File: src/rtl/ones_cnt_fsm_dp_pkg.sv
`default_nettype none
// ============================================================================
//  Module   : ones_cnt_pkg
//  Purpose  : Shared types and helpers for the ones-counter FSM + datapath.
//  Revision : 1.0 - initial release
// ============================================================================
package ones_cnt_pkg;

    typedef enum logic [1:0] {
        IDLE  = 2'd0,
        SHIFT = 2'd1,
        TEST  = 2'd2,
        DONE  = 2'd3
    } state_t;

    localparam int DATA_W_DEF = 8;

    function automatic int cnt_w(input int w);
        return $clog2(w + 1);
    endfunction

endpackage : ones_cnt_pkg
`default_nettype wire

File: src/rtl/ones_cnt_fsm_dp_if.sv
`default_nettype none
// ============================================================================
//  Module   : ones_cnt_fsm_dp_if
//  Purpose  : Start/done request bus between a requester and the ones-counter.
//             Carries the parity bit only when ONES_CNT_PARITY_EN is defined.
//  Revision : 1.0 - initial release
// ============================================================================
interface ones_cnt_fsm_dp_if #(
    parameter int DATA_W = 8
);
    localparam int CNT_W = $clog2(DATA_W + 1);

    logic              start;
    logic [DATA_W-1:0] data_in;
    logic              ready;
    logic              busy;
    logic              done;
    logic [CNT_W-1:0]  count;
    logic              zero;
    logic              e;
`ifdef ONES_CNT_PARITY_EN
    logic              parity;
`endif

`ifdef ONES_CNT_PARITY_EN
    modport master (output start, output data_in,
                    input ready, input busy, input done, input count,
                    input zero, input e, input parity);
    modport slave  (input start, input data_in,
                    output ready, output busy, output done, output count,
                    output zero, output e, output parity);
`else
    modport master (output start, output data_in,
                    input ready, input busy, input done, input count,
                    input zero, input e);
    modport slave  (input start, input data_in,
                    output ready, output busy, output done, output count,
                    output zero, output e);
`endif

endinterface : ones_cnt_fsm_dp_if
`default_nettype wire

File: src/rtl/ones_cnt_fsm_dp_datapath.sv
`default_nettype none
// ============================================================================
//  Module   : ones_cnt_datapath
//  Purpose  : Shift register R1, counter R2 and carry flop E, sequenced by
//             load / shift / incr strobes from the controlling FSM.
//  Revision : 1.0 - initial release
// ============================================================================
module ones_cnt_datapath
    import ones_cnt_pkg::*;
#(
    parameter int DATA_W = DATA_W_DEF,
    parameter int CNT_W  = cnt_w(DATA_W)
) (
    input  logic              clk,
    input  logic              rst_b,
    input  logic              load,
    input  logic              shift,
    input  logic              incr,
    input  logic [DATA_W-1:0] data_in,
    output logic [CNT_W-1:0]  count,
    output logic              zero,
    output logic              e
);
    localparam logic [CNT_W-1:0] c_cnt_one = CNT_W'(1);

    logic [DATA_W-1:0] r1_q, r1_d;
    logic [CNT_W-1:0]  r2_q, r2_d;
    logic              e_q,  e_d;

    always_comb begin
        r1_d = r1_q;
        r2_d = r2_q;
        e_d  = e_q;
        if (load) begin
            r1_d = data_in;
            r2_d = '0;
            e_d  = 1'b0;
        end else begin
            if (shift) begin
                e_d  = r1_q[DATA_W-1];
                r1_d = {r1_q[DATA_W-2:0], 1'b0};
            end
            // R2 can never exceed DATA_W, which CNT_W always holds
            if (incr) begin
                r2_d = r2_q + c_cnt_one;
            end
        end
    end

    always_ff @(posedge clk) begin
        if (!rst_b) begin
            r1_q <= '0;
            r2_q <= '0;
            e_q  <= 1'b0;
        end else begin
            r1_q <= r1_d;
            r2_q <= r2_d;
            e_q  <= e_d;
        end
    end

    assign count = r2_q;
    assign zero  = (r1_q == '0);
    assign e     = e_q;

endmodule : ones_cnt_datapath
`default_nettype wire

File: src/rtl/ones_cnt_fsm_dp.sv
`default_nettype none
// ============================================================================
//  Module   : ones_cnt_fsm_dp
//  Purpose  : Self-sequencing popcount engine with start/done handshake.
//             Optional parity output enabled by ONES_CNT_PARITY_EN.
//  Revision : 1.0 - initial release
// ============================================================================
module ones_cnt_fsm_dp
    import ones_cnt_pkg::*;
#(
    parameter int DATA_W = DATA_W_DEF,
    parameter int CNT_W  = cnt_w(DATA_W)
) (
    input  logic                clk,
    input  logic                rst_b,
    ones_cnt_fsm_dp_if.slave    bus
);
    state_t state_q, state_d;

    logic w_load;
    logic w_shift;
    logic w_incr;
    logic w_zero;
    logic w_e;
    logic [CNT_W-1:0] w_count;

    always_ff @(posedge clk) begin
        if (!rst_b) begin
            state_q <= IDLE;
        end else begin
            state_q <= state_d;
        end
    end

    always_comb begin
        state_d = state_q;
        w_load  = 1'b0;
        w_shift = 1'b0;
        w_incr  = 1'b0;
        case (state_q)
            IDLE: begin
                if (bus.start) begin
                    w_load  = 1'b1;
                    state_d = SHIFT;
                end
            end
            SHIFT: begin
                // Stop as soon as no set bits remain, not after DATA_W shifts
                if (w_zero) begin
                    state_d = DONE;
                end else begin
                    w_shift = 1'b1;
                    state_d = TEST;
                end
            end
            TEST: begin
                w_incr  = w_e;
                state_d = SHIFT;
            end
            DONE: begin
                state_d = IDLE;
            end
            default: begin
                state_d = IDLE;
            end
        endcase
    end

    ones_cnt_datapath #(
        .DATA_W (DATA_W),
        .CNT_W  (CNT_W)
    ) u_datapath (
        .clk     (clk),
        .rst_b   (rst_b),
        .load    (w_load),
        .shift   (w_shift),
        .incr    (w_incr),
        .data_in (bus.data_in),
        .count   (w_count),
        .zero    (w_zero),
        .e       (w_e)
    );

    assign bus.ready = (state_q == IDLE);
    assign bus.busy  = (state_q == SHIFT) || (state_q == TEST);
    assign bus.done  = (state_q == DONE);
    assign bus.count = w_count;
    assign bus.zero  = w_zero;
    assign bus.e     = w_e;
`ifdef ONES_CNT_PARITY_EN
    assign bus.parity = w_count[0];
`endif

endmodule : ones_cnt_fsm_dp
`default_nettype wire

File: src/flat_wrapper.sv
// flat-port wrapper written by rule: the top's interface ports become plain ports
module ones_cnt_fsm_dp_flat import ones_cnt_pkg::*;
#(
    parameter int DATA_W = DATA_W_DEF,
    parameter int CNT_W  = cnt_w(DATA_W)
)
  (clk, rst_b, bus_start, bus_data_in, bus_ready, bus_busy, bus_done, bus_count, bus_zero, bus_e);
  ones_cnt_fsm_dp_if #(.DATA_W(DATA_W)) bus_i ();
  input  logic clk;
  input  logic rst_b;
  input wire logic [$bits(bus_i.start)-1:0] bus_start;
  input wire logic [$bits(bus_i.data_in)-1:0] bus_data_in;
  output wire logic [$bits(bus_i.ready)-1:0] bus_ready;
  output wire logic [$bits(bus_i.busy)-1:0] bus_busy;
  output wire logic [$bits(bus_i.done)-1:0] bus_done;
  output wire logic [$bits(bus_i.count)-1:0] bus_count;
  output wire logic [$bits(bus_i.zero)-1:0] bus_zero;
  output wire logic [$bits(bus_i.e)-1:0] bus_e;
  assign bus_i.start = bus_start;
  assign bus_i.data_in = bus_data_in;
  assign bus_ready = bus_i.ready;
  assign bus_busy = bus_i.busy;
  assign bus_done = bus_i.done;
  assign bus_count = bus_i.count;
  assign bus_zero = bus_i.zero;
  assign bus_e = bus_i.e;
  ones_cnt_fsm_dp #(.DATA_W(DATA_W), .CNT_W(CNT_W)) u_core (.clk(clk), .rst_b(rst_b), .bus(bus_i));
endmodule
File: config.mk
export PLATFORM = asap7
export DESIGN_NAME = ones_cnt_fsm_dp_flat
export DESIGN_NICKNAME = d
export VERILOG_FILES = /design/src/rtl/ones_cnt_fsm_dp_pkg.sv /design/src/rtl/ones_cnt_fsm_dp_if.sv /design/src/rtl/ones_cnt_fsm_dp_datapath.sv /design/src/rtl/ones_cnt_fsm_dp.sv /design/src/flat_wrapper.sv
export SDC_FILE = /design/constraint.sdc
export NUM_CORES = 1
export LEC_CHECK = 0
export BUFFER_PORTS_ARGS = -buffer_cell BUFx4_ASAP7_75t_R
export CORE_UTILIZATION = 25
export CORNER = TC
export CTS_BUF_LIST = BUFx16f_ASAP7_75t_R
export CTS_CLUSTER_SIZE = 20
export DETAILED_ROUTE_END_ITERATION = 12
export PLACE_DENSITY_LB_ADDON = 0.2
export SLEW_MARGIN = 10
export SYNTH_ARGS = -nofsm -noshare
export SYNTH_HDL_FRONTEND = slang
export SYNTH_SLANG_ARGS = --single-unit
File: constraint.sdc
# times in ps, capacitances in fF
create_clock -name clk -period 311 [get_ports clk]
set_clock_uncertainty 20 [all_clocks]
set_input_delay 31.1 -clock clk [delete_from_list [all_inputs] [get_ports clk]]
set_output_delay 31.1 -clock clk [all_outputs]
set_load 5 [all_outputs]
==> results of run 1 <==
==> layout make-up <==
| class | count | area share, % |
|---|---|---|
| Clock inverter | 1 | 0.276 |
| Tap cell | 50 | 9.22 |
| Inverter | 9 | 2.76 |
| Sequential cell | 15 | 27.6 |
| Clock buffer | 3 | 6.08 |
| Timing Repair Buffer | 20 | 12.8 |
| Multi-Input combinational cell | 59 | 41.2 |
==> placed cells by master (no fill, tap or decap) <==
cell type,netlist,layout
OA211x2,5,5
OAI21x1,5,5
INVx4,1,1
AND5x2,1,1
DFFHQNx1,15,15
XOR2x2,1,1
OA21x2,8,8
XNOR2x2,1,1
NOR2x1,2,2
OR3x1,1,1
XNOR2x1,1,1
BUFx4,0,19
INVx1,8,9
AO21x1,2,2
AOI211x1,4,4
BUFx16f,0,3
NAND3x1,1,1
BUFx3,3,1
AO21x2,1,1
AND4x1,3,3
OR2x2,2,2
AND2x2,9,9
OR5x1,1,1
AND3x1,9,9
NAND2x1,2,2
==> worst paths after layout <==
kind	slack (ps)	startpoint	to
setup reg to reg	43	u_core.state_q[0]	u_core.u_datapath.r1_q[2]
hold reg to reg	53	u_core.u_datapath.count[2]	u_core.u_datapath.count[2]
setup / recovery	43	u_core.state_q[0]	u_core.u_datapath.r1_q[2]
hold / removal	15	rst_b	u_core.u_datapath.count[3]
==> cell families after synthesis <==
logic type / share of synthesized area (%)
DFF: 37.0
buffers and inverters: 7.78
xor gates and xnor gates: 4.20
AOI/OAI and AO/OA: 25.1
and+or+nand+nor: 25.9
==> per-layer routing <==
metal  global-route usage, %  vias to the layer above  routed length [um]
M7                         0                        -                   0
M6                         0                        0                   0
M5                      1.27                        0                   7
M4                      2.38                       11                  16
M3                      7.67                       32                 106
M2                      7.28                      436                  86
M1                         -                      342                   -
==> cell usage after synthesis <==
| cell type | count | area (sq um) |
|---|---|---|
| AND2x2 | 9 | 0.787 |
| NAND3x1 | 1 | 0.160 |
| OAI21x1 | 5 | 0.583 |
| NAND2x1 | 2 | 0.175 |
| NOR2x1 | 2 | 0.175 |
| OR3x1 | 1 | 0.0875 |
| AND3x1 | 9 | 0.787 |
| AO21x2 | 1 | 0.102 |
| OR2x2 | 2 | 0.175 |
| XNOR2x1 | 1 | 0.175 |
| INVx4 | 1 | 0.0875 |
| BUFx2 | 3 | 0.219 |
| AO21x1 | 2 | 0.175 |
| OA211x2 | 5 | 0.583 |
| OR5x1 | 1 | 0.117 |
| XOR2x2 | 1 | 0.160 |
| AOI211x1 | 4 | 0.700 |
| DFFHQNx1 | 15 | 4.37 |
| AND4x1 | 3 | 0.306 |
| OA21x2 | 8 | 0.816 |
| BUFx3 | 3 | 0.262 |
| AND5x2 | 1 | 0.292 |
| XNOR2x2 | 1 | 0.160 |
| INVx1 | 8 | 0.350 |
==> per-stage QoR <==
| stage | cells | instance area [sq um] |
|---|---|---|
| after floorplan | 89 | 11.8 |
| after global placement | 153 | 14.8 |
| after detailed placement | 153 | 14.8 |
| after CTS | 157 | 15.8 |
| after global routing | 157 | 15.8 |
| final | 157 | 15.8 |
==> power breakdown <==
part | switching, mW | internal, mW | leakage, nW
Sequential | 0.00611 | 0.0649 | 3.34
Combinational | 0.0224 | 0.0241 | 9.78
Clock | 0.0241 | 0.0672 | 1.56
==> sequential cells by signal, indices dropped and copies added, names as in the netlist <==
| signal | flops |
|---|---|
| u_core.u_datapath.count | 4 |
| u_core.u_datapath.e | 1 |
| u_core.state_q | 2 |
| u_core.u_datapath.r1_q | 8 |
==> summary.log, run 1 <==
qor: place.hpwl 169 um
qor: cells_and_area.post_route_cells_drive_above_1_share 48.6%
qor: critical_path.path_depth 4
qor: critical_path.critical_path_buf_inv_count 1
qor: logic_synthesis.yosys_warnings 1
qor: detailed_routing.viasPerCell 5.23
qor: timing.timing.slew.headroom 68.8%
qor: timing.finalWorstSetupSlack 43.1 ps
qor: critical_path.cpPeakStageDelay 86 ps
qor: clocking.cts_max_level 1
qor: clocking.cts.reportedPaths.clkPinSlew 9 ps
qor: die.ioPinCount 20
qor: cells_and_area.multi_input_logic_area 6.52 sq um
qor: cells_and_area.num-nets-final 119
qor: timing.rsz0062_at_grt false
qor: power.finalPower 0.209 mW
qor: detailed_routing.num_vias 821
qor: logic_synthesis.synth.lib_cells_used.distinct 24
qor: grt.grt.total_usage 3.81%
qor: critical_path.timing.critical_path.fanout_max 11
qor: die.design.core.area 45.9 sq um
qor: grt.pin_count_of_the_biggest_net_entering_global_routing 17
qor: logic_synthesis.share_of_the_yosys_chip_area_belonging_to_registers 37.0%
qor: cells_and_area.layout.filler_cells 224
qor: clocking.clock_latency 36 ps
qor: critical_path.required 315 ps
qor: logic_synthesis.syn-instance-count 89
qor: clocking.clock_sink_count 15
qor: grt.gr-total-overflow 0
qor: timing.fin_worst_hold_slack 14.8 ps
qor: die.dieWidth 8.87 um
qor: detailed_routing.detailed_route_wl 217 um
qor: clocking.cts_hold_buffers 0
qor: timing.tightestPinTransition 99.8 ps
qor: critical_path.cp_top_family flip-flops
qor: timing.fmax 3730 MHz
qor: grt.grt_pass1_vias 878
qor: grt.grt_pass1_wl 372 um
qor: critical_path.setup.worst_path.class reg -> reg
qor: die.initial_core_util 25.7%
qor: logic_synthesis.post_synth.cell_area_avg 0.133 sq um
qor: place.routabilityCongestion 0.485
qor: cells_and_area.ff_latch_area 4.37 sq um
qor: run_status.outcome completed
qor: logic_synthesis.syn-cell-area 11.8 sq um
qor: clocking.cts_tree built
qor: detailed_routing.drt_drc_violations_left 0
qor: clocking.cts_setup_buffers 0
qor: cells_and_area.insertedDiodeCount 0
qor: timing.final_min_period_over_clock_period 86.2%
qor: worst_hold_path.holdPathStages 2
qor: cells_and_area.final_util 34.4%
qor: timing.finalHoldViolCount 0
qor: detailed_routing.drtPass1Iterations 2
qor: clocking.number_of_buffers_created_by_cts 3
qor: timing.report.final.setup_viol 0
qor: timing.tns 0 ps
qor: cells_and_area.syn_to_final_growth 33.9%
qor: detailed_routing.ant_nets 0
qor: worst_hold_path.timing.hold.worst.class in -> reg
qor: clocking.cts-root-to-sink-buffers 2
qor: critical_path.crit_chain INVx4, NAND2x1, OA211x2, OA21x2
qor: critical_path.critical_path.slowest_cell DFFHQNx1
qor: die.die_h 8.87 um
qor: place.preCtsSetupSlack 40.1 ps
qor: logic_synthesis.ys_ff_latch 15
qor: critical_path.worstPathArrival 272 ps
qor: clocking.cts_root_buf BUFx16f
qor: power.pwr_density_cell 13200 nW/um^2
qor: critical_path.end_kind flip-flop
qor: logic_synthesis.number_of_nets_produced_by_synthesis 100
qor: timing.slew_violations 0
qor: power.static-leakage-power 14.7 nW
qor: place.io_buffer_count 19
qor: critical_path.critical_path.startpoint_type flip-flop
qor: timing.final.min_clock_period 268 ps
qor: detailed_routing.routed_wire_length_per_instance 1.38 um
qor: clocking.ctsResizeCount 0
qor: die.floorplan.rows 25
qor: power.ir_worst_vdd 3900 uV
qor: die.design.die.area 78.7 sq um
qor: detailed_routing.dr.first_iter.drc_count 3
qor: job.max_cap_viol_count 0
qor: critical_path.worst_r2r_path_depth 4
Note: power is estimated with default switching activity, not from simulation.
==> inputs of run 2 (changes only) <==
- CORE_UTILIZATION: 25 -> 53
==> run 2 against run 1 <==
  * Sequential power is 0.6% higher
  * Count of clock-buffer cells in the layout did not move
  * Utilization rose by 37 points
  * Largest power group unchanged
==> summary.log, run 2 (synthesis gave the netlist of run 1 again) <==
qor: grt.pin_count_of_the_biggest_net_entering_global_routing 17 [unchanged]
qor: cells_and_area.final_util 71.6% [was 34.4%]
qor: timing.finalHoldViolCount 0 [unchanged]
qor: grt.grt.total_usage 6.31% [was 3.81%]
qor: power.sw_frac_of_total 25.1% [was 25.2%]
qor: critical_path.worst-r2r-setup-slack 38 ps [was 43 ps]
qor: die.dieWidth 6.72 um [was 8.87 um]
qor: cells_and_area.most_common_cell_after_layout_fill_and_taps_aside BUFx4 [unchanged]
qor: detailed_routing.drt_drc_violations_left 0 [unchanged]
qor: detailed_routing.drtPass1Iterations 2 [unchanged]
qor: detailed_routing.viasPerCell 5.86 [was 5.23]
qor: clocking.clock_sink_count 15 [unchanged]
qor: clocking.clock_latency 36 ps [about the same]
qor: power.internal_power 0.156 mW [about the same]
qor: job.max_cap_viol_count 0 [unchanged]
qor: place.hpwl 152 um [was 169 um]
qor: timing.report.final.setup_viol 0 [unchanged]
qor: place.preCtsSetupSlack 37.3 ps [was 40.1 ps]
qor: clocking.cts_hold_buffers 0 [unchanged]
qor: die.ioPinCount 20 [unchanged]
qor: timing.fmax 3660 MHz [was 3730 MHz]
qor: power.pwr_density_cell 13600 nW/um^2 [was 13200 nW/um^2]
qor: clocking.cts.reportedPaths.clkPinSlew 9 ps [about the same]
qor: cells_and_area.layout.filler_cells 120 [was 224]
qor: clocking.cts_max_level 1 [unchanged]
qor: power.clock_power_share 43.7% [about the same]
qor: detailed_routing.num_vias 820 [was 821]
qor: power.share_comb_of_total_power 22.0% [was 22.3%]
qor: die.design.core.area 21.3 sq um [was 45.9 sq um]
qor: clocking.cts_setup_buffers 0 [unchanged]
qor: cells_and_area.num-nets-final 118 [was 119]
qor: clocking.cts-root-to-sink-buffers 2 [unchanged]
qor: grt.gr-total-overflow 0 [unchanged]
qor: timing.tightestPinTransition 110 ps [was 99.8 ps]
qor: cells_and_area.max_flop_register u_core.u_datapath.r1_q [unchanged]
qor: die.design.die.area 45.2 sq um [was 78.7 sq um]
qor: timing.rsz0062_at_grt false [unchanged]
qor: critical_path.worstPathArrival 285 ps [was 272 ps]
qor: clocking.cts_tree built [unchanged]
qor: die.initial_core_util 55.4% [was 25.7%]
qor: power.ir_worst_vdd 5990 uV [was 3900 uV]
qor: timing.final_min_period_over_clock_period 87.8% [was 86.2%]
qor: power.finalPower 0.208 mW [was 0.209 mW]
qor: run_status.outcome completed [unchanged]
qor: timing.timing.slew.headroom 65.8% [was 68.8%]
qor: critical_path.timing.critical_path.fanout_max 14 [was 11]
qor: cells_and_area.layout_common_cells BUFx4 (19), DFFHQNx1 (15), INVx1 (9), AND2x2 (9), AND3x1 (9) [unchanged]
qor: critical_path.end_kind flip-flop [unchanged]
qor: place.postPlaceCellArea 14.3 sq um [was 14.8 sq um]
qor: detailed_routing.detailed_route_wl 200 um [was 217 um]
qor: critical_path.worst_r2r_path_depth 4 [unchanged]
qor: critical_path.worst_r2r_endpoint u_core.u_datapath.r1_q[1] [was u_core.u_datapath.r1_q[2]]
qor: worst_hold_path.min_from rst_b [unchanged]
qor: timing.finalWorstSetupSlack 37.8 ps [was 43.1 ps]
qor: cells_and_area.insertedDiodeCount 0 [unchanged]
qor: clocking.ctsResizeCount 0 [unchanged]
qor: timing.final.min_clock_period 273 ps [was 268 ps]
qor: power.static-leakage-power 14.5 nW [was 14.7 nW]
qor: cells_and_area.syn_to_final_growth 29.3% [was 33.9%]
qor: timing.slew_violations 0 [unchanged]
qor: grt.grt_pass1_vias 834 [was 878]
qor: grt.grt_pass1_wl 345 um [was 372 um]
qor: power.power_frac_seq 34.3% [was 34.0%]
qor: timing.tns 0 ps [unchanged]
qor: place.routabilityCongestion 0.479 [was 0.485]
qor: die.floorplan.rows 17 [was 25]
qor: detailed_routing.ant_nets 0 [unchanged]
qor: critical_path.critical_path.startpoint_type flip-flop [unchanged]
qor: clocking.cts_root_buf BUFx16f [unchanged]
qor: critical_path.r2r_start u_core.state_q[1] [was u_core.state_q[0]]
qor: critical_path.required 323 ps [was 315 ps]
qor: power.net_switching_power 0.0523 mW [was 0.0526 mW]
qor: cells_and_area.largest_register_ff_count 8 [unchanged]
qor: die.die_h 6.72 um [was 8.87 um]
qor: worst_hold_path.timing.hold.worst.class in -> reg [unchanged]
qor: critical_path.setup.worst_path.class reg -> reg [unchanged]
qor: cells_and_area.final_area 15.3 sq um [was 15.8 sq um]
qor: cells_and_area.post_route_cells_drive_above_1_share 48.1% [was 48.6%]
qor: worst_hold_path.worstHoldEndpoint u_core.u_datapath.count[3] [unchanged]
qor: place.io_buffer_count 19 [unchanged]
qor: worst_hold_path.holdPathStages 2 [unchanged]
qor: detailed_routing.dr.first_iter.drc_count 19 [was 3]
qor: clocking.number_of_buffers_created_by_cts 3 [unchanged]
qor: detailed_routing.routed_wire_length_per_instance 1.43 um [was 1.38 um]
[run 2: changes by cell type in the layout (fill, tap and decap cells not counted), sizes merged]
cell | before | now
BUF | 23 | 22
[run 2: critical path, cell delays in order (launching register included)]
cell and delay, ps:
DFFHQNx1 91, NAND3x1 77, NAND2x1 16, OA211x2 39, AO21x2 25
[run 2: cell type report]
| type | count | area, sq um | area share [%] |
|---|---|---|---|
| multi-input cells | 59 | 6.52 | 42.7 |
| flip-flops and latches | 15 | 4.37 | 28.7 |
| repair buffers | 19 | 1.94 | 12.7 |
| well taps | 34 | 0.991 | 6.49 |
| clock buffers | 3 | 0.962 | 6.30 |
| inverters | 9 | 0.437 | 2.87 |
| clock inverters | 1 | 0.0437 | 0.287 |
[run 2: power by group through the flow]
| stage | Combinational [mW] | Sequential [mW] | Clock [mW] |
|---|---|---|---|
| 2_1_floorplan | 0.0396 | 0.0696 | 0 |
| 6_report | 0.0457 | 0.0714 | 0.0910 |
| 5_1_grt | 0.0477 | 0.0718 | 0.0942 |
| 3_3_place_gp | 0.0456 | 0.0724 | 0 |
| 4_1_cts | 0.0460 | 0.0714 | 0.0916 |
| 3_5_place_dp | 0.0459 | 0.0726 | 0 |
[run 2: worst max path at each step]
stage	endpoint	depth (start not counted)	start	slack, ps
5_1_grt	u_core.u_datapath.r1_q[7]	4	u_core.state_q[0]	28
6_report	u_core.u_datapath.r1_q[1]	4	u_core.state_q[1]	38
3_5_place_dp	u_core.u_datapath.r1_q[2]	4	u_core.state_q[0]	37
2_1_floorplan	u_core.u_datapath.e	4	u_core.u_datapath.r1_q[4]	70
3_3_place_gp	u_core.u_datapath.r1_q[2]	4	u_core.state_q[0]	37
4_1_cts	u_core.u_datapath.r1_q[1]	4	u_core.state_q[1]	40
[run 2: per-layer routing]
metal  global-route usage, %  wire [um]  vias to the layer above
M7                         0          0                        -
M6                         0          0                        0
M5                      3.28         11                        0
M4                      2.92         18                       14
M3                      12.0         97                       36
M2                      12.9         73                      428
M1                         -          -                      342
[run 2: through the flow]
step / hold WS, ps / instances
2_1_floorplan: 13.2 / 89
3_3_place_gp: 50.9 / 136
3_5_place_dp: 52.1 / 136
4_1_cts: 15.4 / 140
5_1_grt: 16.8 / 140
6_report: 15.4 / 140
==> inputs of run 3 (changes only) <==
- GPL_TIMING_DRIVEN: not set -> 0
==> run 3 against run 2 <==
  * Clock power about the same
  * Total power up 1.5%
  * Flip-flop and latch count unchanged
  * Worst hold slack worse by 7.0 ps
  * Global-route usage up 0.38 points
  * Register-to-register slack better by 36 ps
  * Largest cell class unchanged
==> summary.log, run 3 (synthesis gave the netlist of run 1 again) <==
qor: die.ioPinCount 20 [unchanged]
qor: detailed_routing.detailed_route_wl 215 um [was 200 um]
qor: timing.timing.slew.headroom 83.0% [was 65.8%]
qor: worst_hold_path.min_from rst_b [unchanged]
qor: cells_and_area.max_flop_register u_core.u_datapath.r1_q [unchanged]
qor: critical_path.critical_path.slowest_cell DFFHQNx1 [unchanged]
qor: clocking.cts_tree built [unchanged]
qor: run_status.outcome completed [unchanged]
qor: timing.final_min_period_over_clock_period 86.9% [was 87.8%]
qor: timing.rsz0062_at_grt false [unchanged]
qor: clocking.cts_root_buf BUFx16f [unchanged]
qor: timing.tightestPinTransition 54.4 ps [was 110 ps]
qor: place.hpwl 157 um [was 152 um]
qor: cells_and_area.syn_to_final_growth 33.3% [was 29.3%]
qor: timing.slew_violations 0 [unchanged]
qor: die.design.core.area 21.3 sq um [unchanged]
qor: clocking.cts_hold_buffers 0 [unchanged]
qor: grt.grt_pass1_wl 368 um [was 345 um]
qor: grt.pin_count_of_the_biggest_net_entering_global_routing 11 [was 17]
qor: die.die_h 6.72 um [unchanged]
qor: detailed_routing.routed_wire_length_per_instance 1.47 um [was 1.43 um]
qor: grt.gr-total-overflow 0 [unchanged]
qor: worst_hold_path.timing.hold.worst.class in -> reg [unchanged]
qor: critical_path.r2r_start u_core.state_q[0] [was u_core.state_q[1]]
qor: detailed_routing.drtPass1Iterations 3 [was 2]
qor: clocking.cts.reportedPaths.clkPinSlew 9 ps [about the same]
qor: timing.final.min_clock_period 270 ps [was 273 ps]
qor: cells_and_area.layout_common_cells BUFx4 (19), DFFHQNx1 (15), INVx1 (9), AND2x2 (9), AND3x1 (9) [unchanged]
qor: clocking.clock_sink_count 15 [unchanged]
qor: clocking.number_of_buffers_created_by_cts 3 [unchanged]
qor: die.initial_core_util 55.4% [unchanged]
qor: cells_and_area.layout.filler_cells 131 [was 120]
qor: critical_path.timing.critical_path.from u_core.state_q[1] [unchanged]
qor: die.design.die.area 45.2 sq um [unchanged]
qor: place.routabilityCongestion 0.478 [was 0.479]
qor: die.dieWidth 6.72 um [unchanged]
qor: clocking.cts_max_level 1 [unchanged]
qor: power.static-leakage-power 15.2 nW [was 14.5 nW]
qor: detailed_routing.ant_nets 0 [unchanged]
qor: detailed_routing.viasPerCell 6.06 [was 5.86]
qor: timing.report.final.setup_viol 0 [unchanged]
qor: clocking.ctsResizeCount 0 [unchanged]
qor: critical_path.timing.critical_path.fanout_max 10 [was 14]
qor: die.floorplan.rows 17 [unchanged]
qor: place.placed_cells_incl_taps 142 [was 136]
qor: detailed_routing.wire_length_the_detailed_router_placed_on_m2 77 um [was 73 um]
qor: detailed_routing.num_vias 885 [was 820]
qor: grt.grt_pass1_vias 861 [was 834]
qor: timing.finalHoldViolCount 0 [unchanged]
qor: clocking.cts-root-to-sink-buffers 2 [unchanged]
qor: timing.tns 0 ps [unchanged]
qor: cells_and_area.num-nets-final 124 [was 118]
qor: cells_and_area.fin_cells 146 [was 140]
qor: critical_path.required 260 ps [was 323 ps]
qor: timing.fin_worst_hold_slack 8.36 ps [was 15.4 ps]
qor: power.pwr_density_cell 13400 nW/um^2 [was 13600 nW/um^2]
qor: detailed_routing.drt_drc_violations_left 0 [unchanged]
qor: cells_and_area.largest_register_ff_count 8 [unchanged]
qor: cells_and_area.final_util 73.9% [was 71.6%]
qor: critical_path.crit_chain BUFx2, XOR2x2, BUFx4 [was NAND3x1, NAND2x1, OA211x2, AO21x2]
qor: critical_path.cpPeakStageDelay 68 ps [was 91 ps]
qor: critical_path.end_kind output pin [was flip-flop]
qor: clocking.clock_latency 36 ps [about the same]
qor: cells_and_area.insertedDiodeCount 0 [unchanged]
qor: critical_path.setup.worst_path.class reg -> out [was reg -> reg]
qor: grt.grt.total_usage 6.69% [was 6.31%]
qor: timing.fmax 3700 MHz [was 3660 MHz]
qor: detailed_routing.detailroute.wirelength.m4 19 um [was 18 um]
qor: critical_path.critical_path.startpoint_type flip-flop [unchanged]
qor: clocking.cts_setup_buffers 0 [unchanged]
qor: power.ir_worst_vdd 6620 uV [was 5990 uV]
qor: detailed_routing.dr.first_iter.drc_count 17 [was 19]
qor: cells_and_area.most_common_cell_after_layout_fill_and_taps_aside BUFx4 [unchanged]
qor: cells_and_area.post_route_cells_drive_above_1_share 50.9% [was 48.1%]
qor: critical_path.worstPathArrival 219 ps [was 285 ps]
qor: power.finalPower 0.211 mW [was 0.208 mW]
qor: detailed_routing.m3_length 107 um [was 97 um]
qor: job.max_cap_viol_count 0 [unchanged]
qor: place.io_buffer_count 19 [unchanged]
==> run 3: final timing paths <==
| path | to | slack [ps] | depth (start not counted) |
|---|---|---|---|
| setup / recovery | bus_busy | 41 | 3 |
| hold / removal | u_core.u_datapath.count[0] | 8 | 2 |
| setup reg to reg | u_core.u_datapath.r1_q[2] | 74 | 6 |
| hold reg to reg | u_core.u_datapath.count[2] | 52 | 2 |
==> run 3: layer usage <==
metal,up-vias,share of wire (%),global-route usage (%)
M1,352,-,-
M2,473,36,12.7
M3,45,50,13.9
M4,15,8.8,2.92
M5,0,5.1,3.18
M6,0,0,0
M7,-,0,0
==> run 3: area by class of cell <==
cell class	count	area, sq um	share of cell area, %
Buffer	6	0.481	3.06
Timing Repair Buffer	19	1.94	12.3
Inverter	9	0.437	2.78
Sequential cell	15	4.37	27.8
Clock buffer	3	0.962	6.11
Clock inverter	1	0.0437	0.278
Multi-Input combinational cell	59	6.52	41.4
Tap cell	34	0.991	6.30
==> run 3: metrics by stage <==
stage | setup slack [ps] | cell area (sq um)
floorplan | 69.5 | 11.8
global placement | 72.8 | 14.7
detailed placement | 71.8 | 14.7
CTS | 41.2 | 15.7
global route | 36.8 | 15.7
finish | 40.7 | 15.7
==> run 3: where the power goes <==
group | leakage, nW | switching (mW) | internal [mW] | total, mW
Sequential | 3.34 | 0.00429 | 0.0649 | 0.0692
Clock | 1.56 | 0.0239 | 0.0672 | 0.0911
Combinational | 10.3 | 0.0250 | 0.0261 | 0.0510
Total | 15.2 | 0.0531 | 0.158 | 0.211
==> run 3: critical path, delay by kind of cell (launching register included) <==
| kind | cells | cell delay [ps] |
|---|---|---|
| xor gates and xnor gates | 1 | 42 |
| DFF | 1 | 68 |
| buffers and inverters | 2 | 73 |
